**config.mk**
```make
export PLATFORM = ihp-sg13g2
export DESIGN_NAME = qpsk_symbol_pacer
export DESIGN_NICKNAME = d
export VERILOG_FILES = /design/src/rtl/qpsk_symbol_pacer.sv
export SDC_FILE = /design/constraint.sdc
export NUM_CORES = 1
export LEC_CHECK = 0
export BUFFER_PORTS_ARGS = -buffer_cell sg13g2_buf_2
export CAP_MARGIN = 5
export CORE_MARGIN = 20
export CORE_UTILIZATION = 56
export DETAILED_ROUTE_END_ITERATION = 12
export GPL_ROUTABILITY_DRIVEN = 0
export HOLD_SLACK_MARGIN = 0.05
export PLACE_DENSITY_LB_ADDON = 0.12
export SLEW_MARGIN = 15
export SYNTH_ARGS = -nofsm -noshare
export SYNTH_HDL_FRONTEND = slang
export SYNTH_SLANG_ARGS = --single-unit
```
**constraint.sdc**
```tcl
create_clock -name clk -period 3.2 [get_ports clk]
set_input_delay 0.8 -clock clk [delete_from_list [all_inputs] [get_ports clk]]
set_output_delay 0.8 -clock clk [all_outputs]
set_load 0.02 [all_outputs]
```
**src/rtl/qpsk_symbol_pacer.sv**
```systemverilog
// Symbol pacer: buffers words in a FIFO and releases one per symbol period, timed
// by a modulo-CLK_FREQ_HZ phase accumulator stepped by the latched symbol rate.
module qpsk_symbol_pacer #(
   parameter int DATA_WIDTH  = 16,
   parameter int DEPTH       = 16,
   parameter int PRIME_LEVEL = 8,
   parameter int CLK_FREQ_HZ = 100000000,
   parameter int ACC_WIDTH   = 33
) (
   input  logic                          clk,
   input  logic                          reset_n,
   input  logic                          enable,
   input  logic [31:0]                   symbol_rate,
   input  logic [DATA_WIDTH-1:0]         data_in,
   input  logic                          data_valid_in,
   output logic                          in_ready,
   output logic [DATA_WIDTH-1:0]         sym_data,
   output logic                          sym_valid,
   output logic [$clog2(DEPTH):0]        fill_level,
   output logic                          overflow,
   output logic                          underflow,
   output logic                          rate_changed
);

   localparam int AW = $clog2(DEPTH);
   localparam int LW = AW + 1;
   localparam logic [ACC_WIDTH-1:0] MODULUS = ACC_WIDTH'(CLK_FREQ_HZ);
   localparam logic [LW-1:0]        DEPTH_L = LW'(DEPTH);
   localparam logic [LW-1:0]        PRIME_L = LW'(PRIME_LEVEL);

   typedef enum logic [1:0] {
      IDLE  = 2'd0,
      PRIME = 2'd1,
      RUN   = 2'd2
   } state_t;

   state_t                  state;
   state_t                  state_next;
   logic [ACC_WIDTH-1:0]    rate_q;
   logic [ACC_WIDTH-1:0]    rate_in;
   logic [ACC_WIDTH-1:0]    acc;
   logic [ACC_WIDTH-1:0]    sum;
   logic                    rate_upd;
   logic                    tick;
   logic [DATA_WIDTH-1:0]   mem [0:DEPTH-1];
   logic [AW-1:0]           wr_ptr;
   logic [AW-1:0]           rd_ptr;
   logic [LW-1:0]           level;
   logic [LW-1:0]           level_next;
   logic                    full;
   logic                    empty;
   logic                    push;
   logic                    pop;
   logic                    starve;

   // Rates above the clock frequency saturate to one symbol per cycle.
   always_comb begin
      rate_in = ACC_WIDTH'(symbol_rate);
      if ({32'd0, symbol_rate} > 64'(CLK_FREQ_HZ))
         rate_in = MODULUS;
   end

   assign rate_upd = (rate_in != rate_q);
   assign sum      = acc + rate_q;
   // A rate-change cycle restarts the phase, so it never produces a tick.
   assign tick     = enable && !rate_upd && (sum >= MODULUS);

   always_ff @(posedge clk or negedge reset_n) begin
      if (!reset_n) begin
         rate_q       <= '0;
         acc          <= '0;
         rate_changed <= 1'b0;
      end else begin
         rate_changed <= rate_upd;
         if (rate_upd)
            rate_q <= rate_in;
         if (!enable || rate_upd)
            acc <= '0;
         else if (sum >= MODULUS)
            acc <= sum - MODULUS;
         else
            acc <= sum;
      end
   end

   assign full  = (level == DEPTH_L);
   assign empty = (level == '0);
   assign push  = data_valid_in && !full;

   always_comb begin
      state_next = state;
      pop        = 1'b0;
      starve     = 1'b0;
      case (state)
         IDLE: begin
            if (enable && (rate_q != '0))
               state_next = PRIME;
         end
         PRIME: begin
            if (level >= PRIME_L)
               state_next = RUN;
         end
         RUN: begin
            if (tick) begin
               if (empty) begin
                  starve     = 1'b1;
                  state_next = PRIME;
               end else begin
                  pop = 1'b1;
               end
            end
         end
         default: state_next = IDLE;
      endcase
      if (!enable || (rate_q == '0))
         state_next = IDLE;
   end

   always_comb begin
      level_next = level;
      case ({push, pop})
         2'b10:   level_next = level + LW'(1);
         2'b01:   level_next = level - LW'(1);
         default: level_next = level;
      endcase
   end

   always_ff @(posedge clk) begin
      if (push)
         mem[wr_ptr] <= data_in;
   end

   always_ff @(posedge clk or negedge reset_n) begin
      if (!reset_n) begin
         state     <= IDLE;
         wr_ptr    <= '0;
         rd_ptr    <= '0;
         level     <= '0;
         in_ready  <= 1'b0;
         sym_data  <= '0;
         sym_valid <= 1'b0;
         overflow  <= 1'b0;
         underflow <= 1'b0;
      end else begin
         state     <= state_next;
         level     <= level_next;
         in_ready  <= (level_next != DEPTH_L);
         sym_valid <= pop;
         overflow  <= data_valid_in && full;
         underflow <= starve;
         if (push)
            wr_ptr <= wr_ptr + AW'(1);
         if (pop) begin
            rd_ptr   <= rd_ptr + AW'(1);
            sym_data <= mem[rd_ptr];
         end
      end
   end

   assign fill_level = level;

endmodule

```
==> results.toml, run 1 <==
[status]
status = "finished, final reports clean"

[worst_setup_path]
cp_slowest_stage_delay_ns = 0.29
worst-path-stages = 18
reg2reg_depth = 18
r2r_start = "rate_q[6]"
cp_num_buf_inv = 4
reg2reg_to = "acc[12]"
cp_max_fo = 8
worstSetupPathType = "reg -> reg"
cp_slowest_cell = "dfrbpq_1"
crit_path_cell_trace = "xnor2_1, nor3_2, o21ai_1, a21o_2, a221oi_1, buf_2, buf_1, o21ai_1, a21oi_1, and4_1, a21o_1, a221oi_1, buf_4, buf_2, nor3_2, nand3b_1, xor2_1, nor2_2"
arrival_ns = 3.15
worstPathRequired_ns = 3.39
ff2ff_setup_slack_ns = 0.24
end_kind = "flop"
path_delay_family = "compound AO/OA/AOI/OAI gates"
startpoint_type = "flop"

[cells_and_area]
n_fill_cell = 2893
fin_nets = 2030
stdcell_count = 1980
drive_gt1_share_pct = 9.49
diodes = 0
area_growth_pct = 12.2

[floorplanning]
die_w_um = 289
start_util_pct = 56.7
taps = 0
pin_count = 78
fp.dieArea_um2 = 83200
die_h_um = 289
core_area_um2 = 61000
fp-row-count = 65

[placement]
hpwl_um = 46900
portBuffers = 77
pre_cts_ws_ns = -0.0535
dp.cells = 1919

[drt]
wl_per_cell_um = 31.0
drt-metal2-wl_um = 34400
wl_metal4_um = 1390
drc = 0
vias = 12535
routed-wl-metal3_um = 25600
viasPerCell = 6.33
drt_iter0_drc = 651
wl_um = 61300
drtAntennaViolNets = 0
firstDrtPassIters = 5

[clock_network]
htree_levels = 3
tritoncts = "done"
cts_resized = 0
clk_pin_slew_ns = 0.03
clock-sinks = 352
clock_tree.root_cell = "buf_8"
cts_buffers = 53
clkLatencyLatePin_ns = 0.32
cts_hold_buf = 0
clockBufferDepth = 3

[grt]
grtUsageTotal_pct = 9.45
grt_max_degree = 9
antenna_found_initial = 0
grt_first_pass_wirelength_um = 93600
globalRouteOverflowTotal = 0
grt_pass1_vias = 13138

[timing]
rsz0062_at_grt = "false"
finalSetupViolations = 0
drv_fanout = 0
post-route-period-util_pct = 92.5
max_clock_freq_mhz = 338
max_slew_margin_pct = 79.0
period_minus_slack_ns = 2.96
skew_ns = 0.0159
hold_violations = 0
tns_ns = 0
slew_violations = 0
final.setup.worst_slack_ns = 0.240
worst_pin_slew_ns = 0.526

[logic_synthesis]
ys_ff_latch = 352
yosysMostFrequentCell = "dfrbpq_1"
synth_top_area_share_pct = 49.9
synthCells = 1619
ys_types = 43
ys_warn_count = 1
synthFlopType = "dfrbpq_1"
synth.yosys.seq_area_share_pct = 49.9
synth_area_leaders = "dfrbpq_1, mux2_1, mux4_1"
synth_area_leader_cell = "dfrbpq_1"
postSynthAreaPerCell_um2 = 21.4
ys_top_cells_by_count = "dfrbpq_1, mux2_1, buf_1, nor2_1, mux4_1"
netlist_area_um2 = 34600

[min_path]
hold_path_class = "reg -> reg"
hold_depth = 1
whs_endpoint = "mem[3][12]"
hp-start = "mem[3][12]"

[power_and_ir_drop]
leakage_uw = 1.64
power_density_nw_per_um2 = 446
ir_worst_vdd_uv = 11800

[job]
maxCapViolations = 0
state kept, by name, summed over array words and instances (netlist names), 2 cells and up:
signal / flops
mem: 256
acc: 33
rate_q: 27
sym_data: 16
fill_level: 5
rd_ptr: 4
wr_ptr: 4
state: 2
timing repair:
item,CTS,global route
setup buffers,0,4
endpoints found under the setup margin,0,3
hold endpoints to repair,0,0
cells in the final DEF (no fill, tap or decap), types with 4 or more instances in the layout:
cell and n:
nand3b_1 13, nand2_1 55, nor4_1 17, nand3_1 25, nor2b_1 18, or3_2 4, and3_1 7, or4_1 4
a221oi_1 24, and2_1 38, nor2_2 6, nor2_1 87, a22oi_1 20, and4_1 7, a21o_1 15, mux2_1 276
mux4_1 80, nor3_2 7, nand2b_1 29, or3_1 5, tiehi 256, buf_2 91, buf_16 49, o21ai_1 63
nor4_2 4, dfrbpq_1 352, buf_1 161, inv_1 31, nor3_1 29, buf_8 9, or2_2 4, nand4_1 15
xor2_1 27, a21oi_1 39, xnor2_1 71, or2_1 28
routing by layer:
layer   global-route usage, %  share of wire, %  vias to the layer above
Metal5                      0                 0                        -
Metal4                 0.0668               2.3                        0
Metal3                   14.1                42                      199
Metal2                   24.7                56                     5823
Metal1                      -                 -                     6513
how the worst max path moves through the flow:
stage / startpoint / to / slack (ns)
finish: rate_q[6] / acc[12] / 0.24
global route: rate_q[4] / acc[12] / 0.009
CTS: rate_q[6] / acc[12] / 0.16
detailed placement: symbol_rate[10] / acc[5] / -0.05
global placement: symbol_rate[10] / acc[0] / 0.05
floorplan: symbol_rate[10] / state[0] / 0.17
logic make-up (layout without fill, tap and decap cells):
| kind of cell | after synthesis | after routing | synth area share [%] |
|---|---|---|---|
| compound gates | 162 | 162 | 4.90 |
| xor+xnor | 98 | 98 | 4.11 |
| buf+inv | 239 | 345 | 6.61 |
| flops | 352 | 352 | 49.9 |
| mux | 358 | 358 | 23.4 |
| other cells | 1 | 256 | 0.0210 |
| simple gates | 409 | 409 | 11.1 |
metrics by stage:
stage	util (%)	cell area (um^2)	hold slack, ns	power, uW
after global routing	63.6	38800	0.321	18000
after CTS	63.6	38800	0.318	17400
after global placement	59.7	36400	0.308	13600
final	63.6	38800	0.315	17300
after floorplan	-	36400	0.297	12900
after detailed placement	59.7	36400	0.309	13700
power by group:
group | internal (uW) | total, uW | switching, uW
clock | 2370 | 3640 | 1270
combinational | 2680 | 4560 | 1880
sequential | 8420 | 9110 | 690
total | 13500 | 17300 | 3840
layout make-up:
class	count	area (um^2)	share of cell area, %
Timing Repair Buffer	256	2080	5.37
Multi-Input combinational cell	1027	15000	38.8
Sequential cell	352	17200	44.4
Tie cell	256	1860	4.79
Inverter	32	176	0.454
Clock buffer	57	2390	6.16
worst register-to-register path: stages, from the launching register on:
cell	delay, ns
dfrbpq_1	0.29
xnor2_1	0.17
nor3_2	0.19
o21ai_1	0.09
a21o_2	0.21
a221oi_1	0.17
buf_2	0.14
buf_1	0.11
o21ai_1	0.08
a21oi_1	0.13
and4_1	0.25
a21o_1	0.16
a221oi_1	0.10
buf_4	0.14
buf_2	0.12
nor3_2	0.13
nand3b_1	0.17
xor2_1	0.14
nor2_2	0.06
Note: power is estimated with default switching activity, not from simulation.
==> inputs of run 2 (changes only) <==
--- a/config.mk
+++ b/config.mk
@@ -5,10 +5,11 @@
 export SDC_FILE = /design/constraint.sdc
 export NUM_CORES = 1
 export LEC_CHECK = 0
+export ABC_AREA = 1
 export BUFFER_PORTS_ARGS = -buffer_cell sg13g2_buf_2
 export CAP_MARGIN = 5
 export CORE_MARGIN = 20
-export CORE_UTILIZATION = 56
+export CORE_UTILIZATION = 55
 export DETAILED_ROUTE_END_ITERATION = 12
 export GPL_ROUTABILITY_DRIVEN = 0
 export HOLD_SLACK_MARGIN = 0.05
==> run 2 against run 1 <==
Net effect: the flow now finishes with violations (negative setup slack); clock-buffer cell count did not move; utilization increased by 7.6 points; synthesized area is 7.0% lower; largest cell class unchanged.
==> results.toml, run 2 <==
[timing]
final.setup.worst_slack_ns = -0.392
drv_fanout = 0
rsz0062_at_grt = "true"
slew_violations = 0
max_clock_freq_mhz = 278
skew_ns = 0.0114
hold_violations = 0
post-route-period-util_pct = 112
max_slew_margin_pct = 82.0
period_minus_slack_ns = 3.59
finalSetupViolations = 55
worst_pin_slew_ns = 0.451

[drt]
vias = 16985
drt_iter0_drc = 1137
drc = 0
drtAntennaViolNets = 0
firstDrtPassIters = 5
viasPerCell = 5.95
wl_per_cell_um = 26.6
wl_um = 75800

[worst_setup_path]
path_common_cell = "nand2_2"
worstSetupPathType = "reg -> reg"
arrival_ns = 3.81
cp_slowest_cell = "dfrbpq_2"
cp_slowest_stage_delay_ns = 0.19
worstPathRequired_ns = 3.41
ff2ff_setup_slack_ns = -0.39
startpoint_type = "flop"
end_kind = "flop"
cp_num_buf_inv = 5
path_delay_family = "simple AND/OR/NAND/NOR gates"
cp_max_fo = 5

[floorplanning]
start_util_pct = 55.9
taps = 0
core_area_um2 = 57500
die_h_um = 282
fp.dieArea_um2 = 79400
die_w_um = 282
fp-row-count = 63
pin_count = 78

[power_and_ir_drop]
ir_worst_vdd_uv = 14700
power_density_nw_per_um2 = 455
leakage_uw = 1.32

[placement]
hpwl_um = 52000
portBuffers = 77
placedInstanceArea_um2 = 36000
pre_cts_ws_ns = -0.567

[cells_and_area]
diodes = 0
n_fill_cell = 2625
fin_nets = 2903
reg.largest.list = "mem (256), acc (33), rate_q (27)"
drive_gt1_share_pct = 12.2
largest_reg_flops = 256
regMostFlops = "mem"
regArea_um2 = 17300
final_common_cell = "buf_1"
fin_area_um2 = 40900
multi_input_comb_area_um2 = 13100
area_growth_pct = 27.3
final_cell_mix = "buf_1, nand2_1, dfrbpq_1"

[status]
status = "finished with violations"
violations = "negative setup slack"

[job]
maxCapViolations = 0

[logic_synthesis]
synth.yosys.seq_area_share_pct = 53.6
synthFlopType = "dfrbpq_1"
ys_types = 36
ys_ff_latch = 352
synthCells = 2086
postSynthAreaPerCell_um2 = 15.4
ys_warn_count = 1
synth_top_area_share_pct = 53.6
synth_area_leaders = "dfrbpq_1, nand2_1, o21ai_1"
synth_area_leader_cell = "dfrbpq_1"
netlist_area_um2 = 32200
yosysMostFrequentCell = "nand2_1"
ys_top_cells_by_count = "nand2_1, dfrbpq_1, o21ai_1, inv_1, buf_1"

[clock_network]
cts_buffers = 53
clockBufferDepth = 3
tritoncts = "done"
clock-sinks = 352
htree_levels = 3
clock_tree.root_cell = "buf_8"
clk_pin_slew_ns = 0.03
cts_hold_buf = 0
clkLatencyLatePin_ns = 0.33

[grt]
globalRouteOverflowTotal = 0
busiest_layer = "Metal2"
grt_use_metal3_pct = 19.2
grt_max_degree = 9
grtUsageTotal_pct = 12.1
gr-usage-metal4_pct = 0.936
use_metal2_pct = 29.4
grt_pass1_vias = 17007
grt_first_pass_wirelength_um = 115000
antenna_found_initial = 0

[min_path]
hold_path_class = "reg -> reg"
[run 2: changes by cell type after synthesis, moves of 59 or more]
cell | before | now
inv_1 | 31 | 154
nand3_1 | 25 | 132
nand2b_1 | 29 | 105
mux4_1 | 80 | 0
o21ai_1 | 63 | 323
a21oi_1 | 39 | 98
nand2_1 | 55 | 423
mux2_1 | 276 | 9
[run 2: stage by stage]
| step | TNS [ns] | power [uW] | cells | util [%] | hold WS (ns) |
|---|---|---|---|---|---|
| after floorplan | 0 | 12100 | 2341 | - | 0.266 |
| final | -13.52 | 18600 | 2853 | 71.2 | 0.285 |
| after global placement | -14.75 | 13500 | 2604 | 62.6 | 0.274 |
| after detailed placement | -24.89 | 13700 | 2604 | 62.6 | 0.278 |
| after global routing | -27.59 | 19500 | 2853 | 71.2 | 0.300 |
| after CTS | -0.429 | 17500 | 2845 | 69.3 | 0.286 |
[run 2: metal layers]
| layer | vias to the layer above | routed length [um] |
|---|---|---|
| Metal1 | 8423 | - |
| Metal2 | 7925 | 38100 |
| Metal3 | 625 | 33000 |
| Metal4 | 12 | 4650 |
| Metal5 | - | 61 |
[run 2: layout make-up]
type	count	share of cell area, %
multi-input cells	1422	32.0
inverters	159	2.34
clock buffers	57	5.84
flip-flops and latches	352	42.2
tie cells	256	4.54
repair buffers	607	13.2
[run 2: tightest hold or removal path, stage by stage (launching register included)]
cell	delay [ns]
dfrbpq_1	0.17
nand2_1	0.04
o21ai_1	0.04
[run 2: path summary, 6_finish.rpt]
check / from / end / cells after the start
worst max register to register: acc[0] / in_ready / 40
min in group asynchronous: reset_n / rate_q[3] / 1
worst min-delay path: mem[8][13] / mem[8][13] / 2
worst min register to register: mem[8][13] / mem[8][13] / 2
max in group asynchronous: reset_n / wr_ptr[2] / 4
worst max-delay path: acc[0] / in_ready / 40
[run 2: cells by family after synthesis]
family	share of synthesized area [%]
DFF	53.6
and+or+nand+nor	22.6
xor gates and xnor gates	2.03
buffers and inverters	6.72
muxes	0.508
other	0.0226
AOI/OAI and AO/OA	14.5
[run 2: power breakdown]
part           switching, uW  internal (uW)
Clock                   1300           2370
Sequential               588           8260
Combinational           3380           2710
Total                   5260          13300
[run 2: repair_timing]
action,in CTS,in global routing
endpoints found under the setup margin,55,63
pin swaps,10,52
setup buffers,185,60
gates resized for setup,17,153
==> inputs of run 3 (changes only) <==
--- a/config.mk
+++ b/config.mk
@@ -14,6 +14,7 @@
 export GPL_ROUTABILITY_DRIVEN = 0
 export HOLD_SLACK_MARGIN = 0.05
 export PLACE_DENSITY_LB_ADDON = 0.12
+export SKIP_LAST_GASP = 1
 export SLEW_MARGIN = 15
 export SYNTH_ARGS = -nofsm -noshare
 export SYNTH_HDL_FRONTEND = slang
==> constraint.sdc (replaced) <==
create_clock -name clk -period 3.2 [get_ports clk]
set_input_delay 0.8 -clock clk [delete_from_list [all_inputs] [get_ports clk]]
set_output_delay 0.8 -clock clk [all_outputs]
set_load 0.01 [all_outputs]
==> run 3 against run 2 <==
Net effect: the run still ends with negative setup slack unresolved; sequential power barely moved; worst hold slack better by 0.0011 ns; fmax is 0.55% lower; critical path depth down 1; final cell count fell by 0.21%; routed wire length fell by 0.79%; sequential share of layout area rose by 0.12 points; utilization decreased by 0.21 points; clock power is essentially flat; highest routed layer unchanged.
==> results.toml, run 3 (synthesized netlist as in run 2, its figures left out) <==
[floorplanning]
fp-row-count = 63
core_area_um2 = 57500
die_w_um = 282
die_h_um = 282
pin_count = 78
taps = 0
start_util_pct = 55.9
fp.dieArea_um2 = 79400

[grt]
globalRouteOverflowTotal = 0
use_metal2_pct = 29.4
gr-usage-metal4_pct = 0.936
grt_max_degree = 9
grt_use_metal3_pct = 19.2
grtUsageTotal_pct = 12.1
grt_pass1_vias = 17014
busiest_layer = "Metal2"
grt_first_pass_wirelength_um = 115000
antenna_found_initial = 0

[timing]
rsz0062_at_grt = "true"
skew_ns = 0.00636
worst_pin_slew_ns = 0.447
drv_fanout = 0
period_minus_slack_ns = 3.61
max_clock_freq_mhz = 277
slew_violations = 0
max_slew_margin_pct = 82.2
final.setup.worst_slack_ns = -0.412
post-route-period-util_pct = 113
finalSetupViolations = 56
hold_violations = 0
hold_slack_ns = 0.286

[drt]
firstDrtPassIters = 5
drc = 0
wl_um = 75200
drtAntennaViolNets = 0
wl_per_cell_um = 26.4
viasPerCell = 5.94
drt_iter0_drc = 936
vias = 16899

[cells_and_area]
regMostFlops = "mem"
diodes = 0
final_common_cell = "buf_1"
largest_reg_flops = 256
final_cell_mix = "buf_1, nand2_1, dfrbpq_1"
fin_nets = 2897
reg.largest.list = "mem (256), acc (33), rate_q (27)"
drive_gt1_share_pct = 11.7
area_growth_pct = 26.9

[status]
status = "finished with violations"
violations = "negative setup slack"

[worst_setup_path]
cp_max_fo = 5
cp_num_buf_inv = 4
cp_slowest_stage_delay_ns = 0.19
path_common_cell = "nand2_2"
arrival_ns = 3.82
startpoint_type = "flop"
worstSetupPathType = "reg -> reg"
worstPathRequired_ns = 3.41
end_kind = "flop"
path_delay_family = "simple AND/OR/NAND/NOR gates"
cp_slowest_cell = "dfrbpq_2"

[power_and_ir_drop]
power_density_nw_per_um2 = 454
internal-power_uw = 13300
clkPwrFrac_pct = 19.8
ir_worst_vdd_uv = 14800
finalPower_uw = 18500
leakage_uw = 1.32
p_comb_share_pct = 32.4
seq_power_share_pct = 47.8
swShare_pct = 28.1
power.switching_uw = 5200

[job]
maxCapViolations = 0

[clock_network]
clk_pin_slew_ns = 0.03
htree_levels = 3
tritoncts = "done"
clock-sinks = 352
clockBufferDepth = 3
clock_tree.root_cell = "buf_8"
clkLatencyLatePin_ns = 0.32
cts_buffers = 53

[placement]
portBuffers = 77
pre_cts_ws_ns = -0.567
hpwl_um = 52000

[min_path]
hold_path_class = "reg -> reg"
## run 3: cell count changes in the layout (fill, tap and decap cells not counted), sizes merged
cell / change
buf: -6
## run 3: what timing repair did
| item | in CTS | in global routing |
|---|---|---|
| setup buffers | 185 | 53 |
| hold buffers | 0 | 0 |
| resized for setup | 14 | 139 |
| endpoints found under the setup margin | 55 | 63 |
| pin swaps | 8 | 47 |
## run 3: per-layer routing
| metal | vias up | wire length, um |
|---|---|---|
| Metal5 | - | 4 |
| Metal4 | 2 | 4220 |
| Metal3 | 563 | 32800 |
| Metal2 | 7919 | 38200 |
| Metal1 | 8415 | - |
## run 3: final timing paths
kind / start / depth (start not counted) / slack [ns] / end
max: acc[0] / 39 / -0.41 / in_ready
min: mem[8][13] / 2 / 0.29 / mem[8][13]
max reg2reg: acc[0] / 39 / -0.41 / in_ready
min reg2reg: mem[8][13] / 2 / 0.29 / mem[8][13]
max in group asynchronous: reset_n / 4 / 1.74 / wr_ptr[2]
min in group asynchronous: reset_n / 1 / 0.72 / rate_q[3]
## run 3: tightest hold or removal path: stages, from the launching register on
cell      delay [ns]
dfrbpq_1        0.17
nand2_1         0.04
o21ai_1         0.04
## run 3: layout make-up
class / count / area [um^2]
multi-input cells: 1422 / 13000
fillers: 2632 / 16700
flip-flops and latches: 352 / 17300
repair buffers: 601 / 5310
tie cells: 256 / 1860
clock buffers: 57 / 2390
inverters: 159 / 958
## run 3: power groups by stage
| stage | Sequential [uW] | Combinational, uW | Clock, uW |
|---|---|---|---|
| global route | 8960 | 6590 | 3840 |
| CTS | 8830 | 4950 | 3670 |
| global placement | 8840 | 4670 | 0 |
| floorplan | 8680 | 3400 | 0 |
| detailed placement | 8870 | 4800 | 0 |
| finish | 8840 | 6000 | 3670 |
## run 3: through the flow
step / util, % / std cells / setup TNS [ns] / area, um^2
floorplan: - / 2341 / 0 / 34000
global placement: 62.6 / 2604 / -14.75 / 36000
detailed placement: 62.6 / 2604 / -24.89 / 36000
CTS: 69.3 / 2845 / -0.500 / 39800
global route: 71.0 / 2847 / -28.77 / 40800
finish: 71.0 / 2847 / -14.70 / 40800
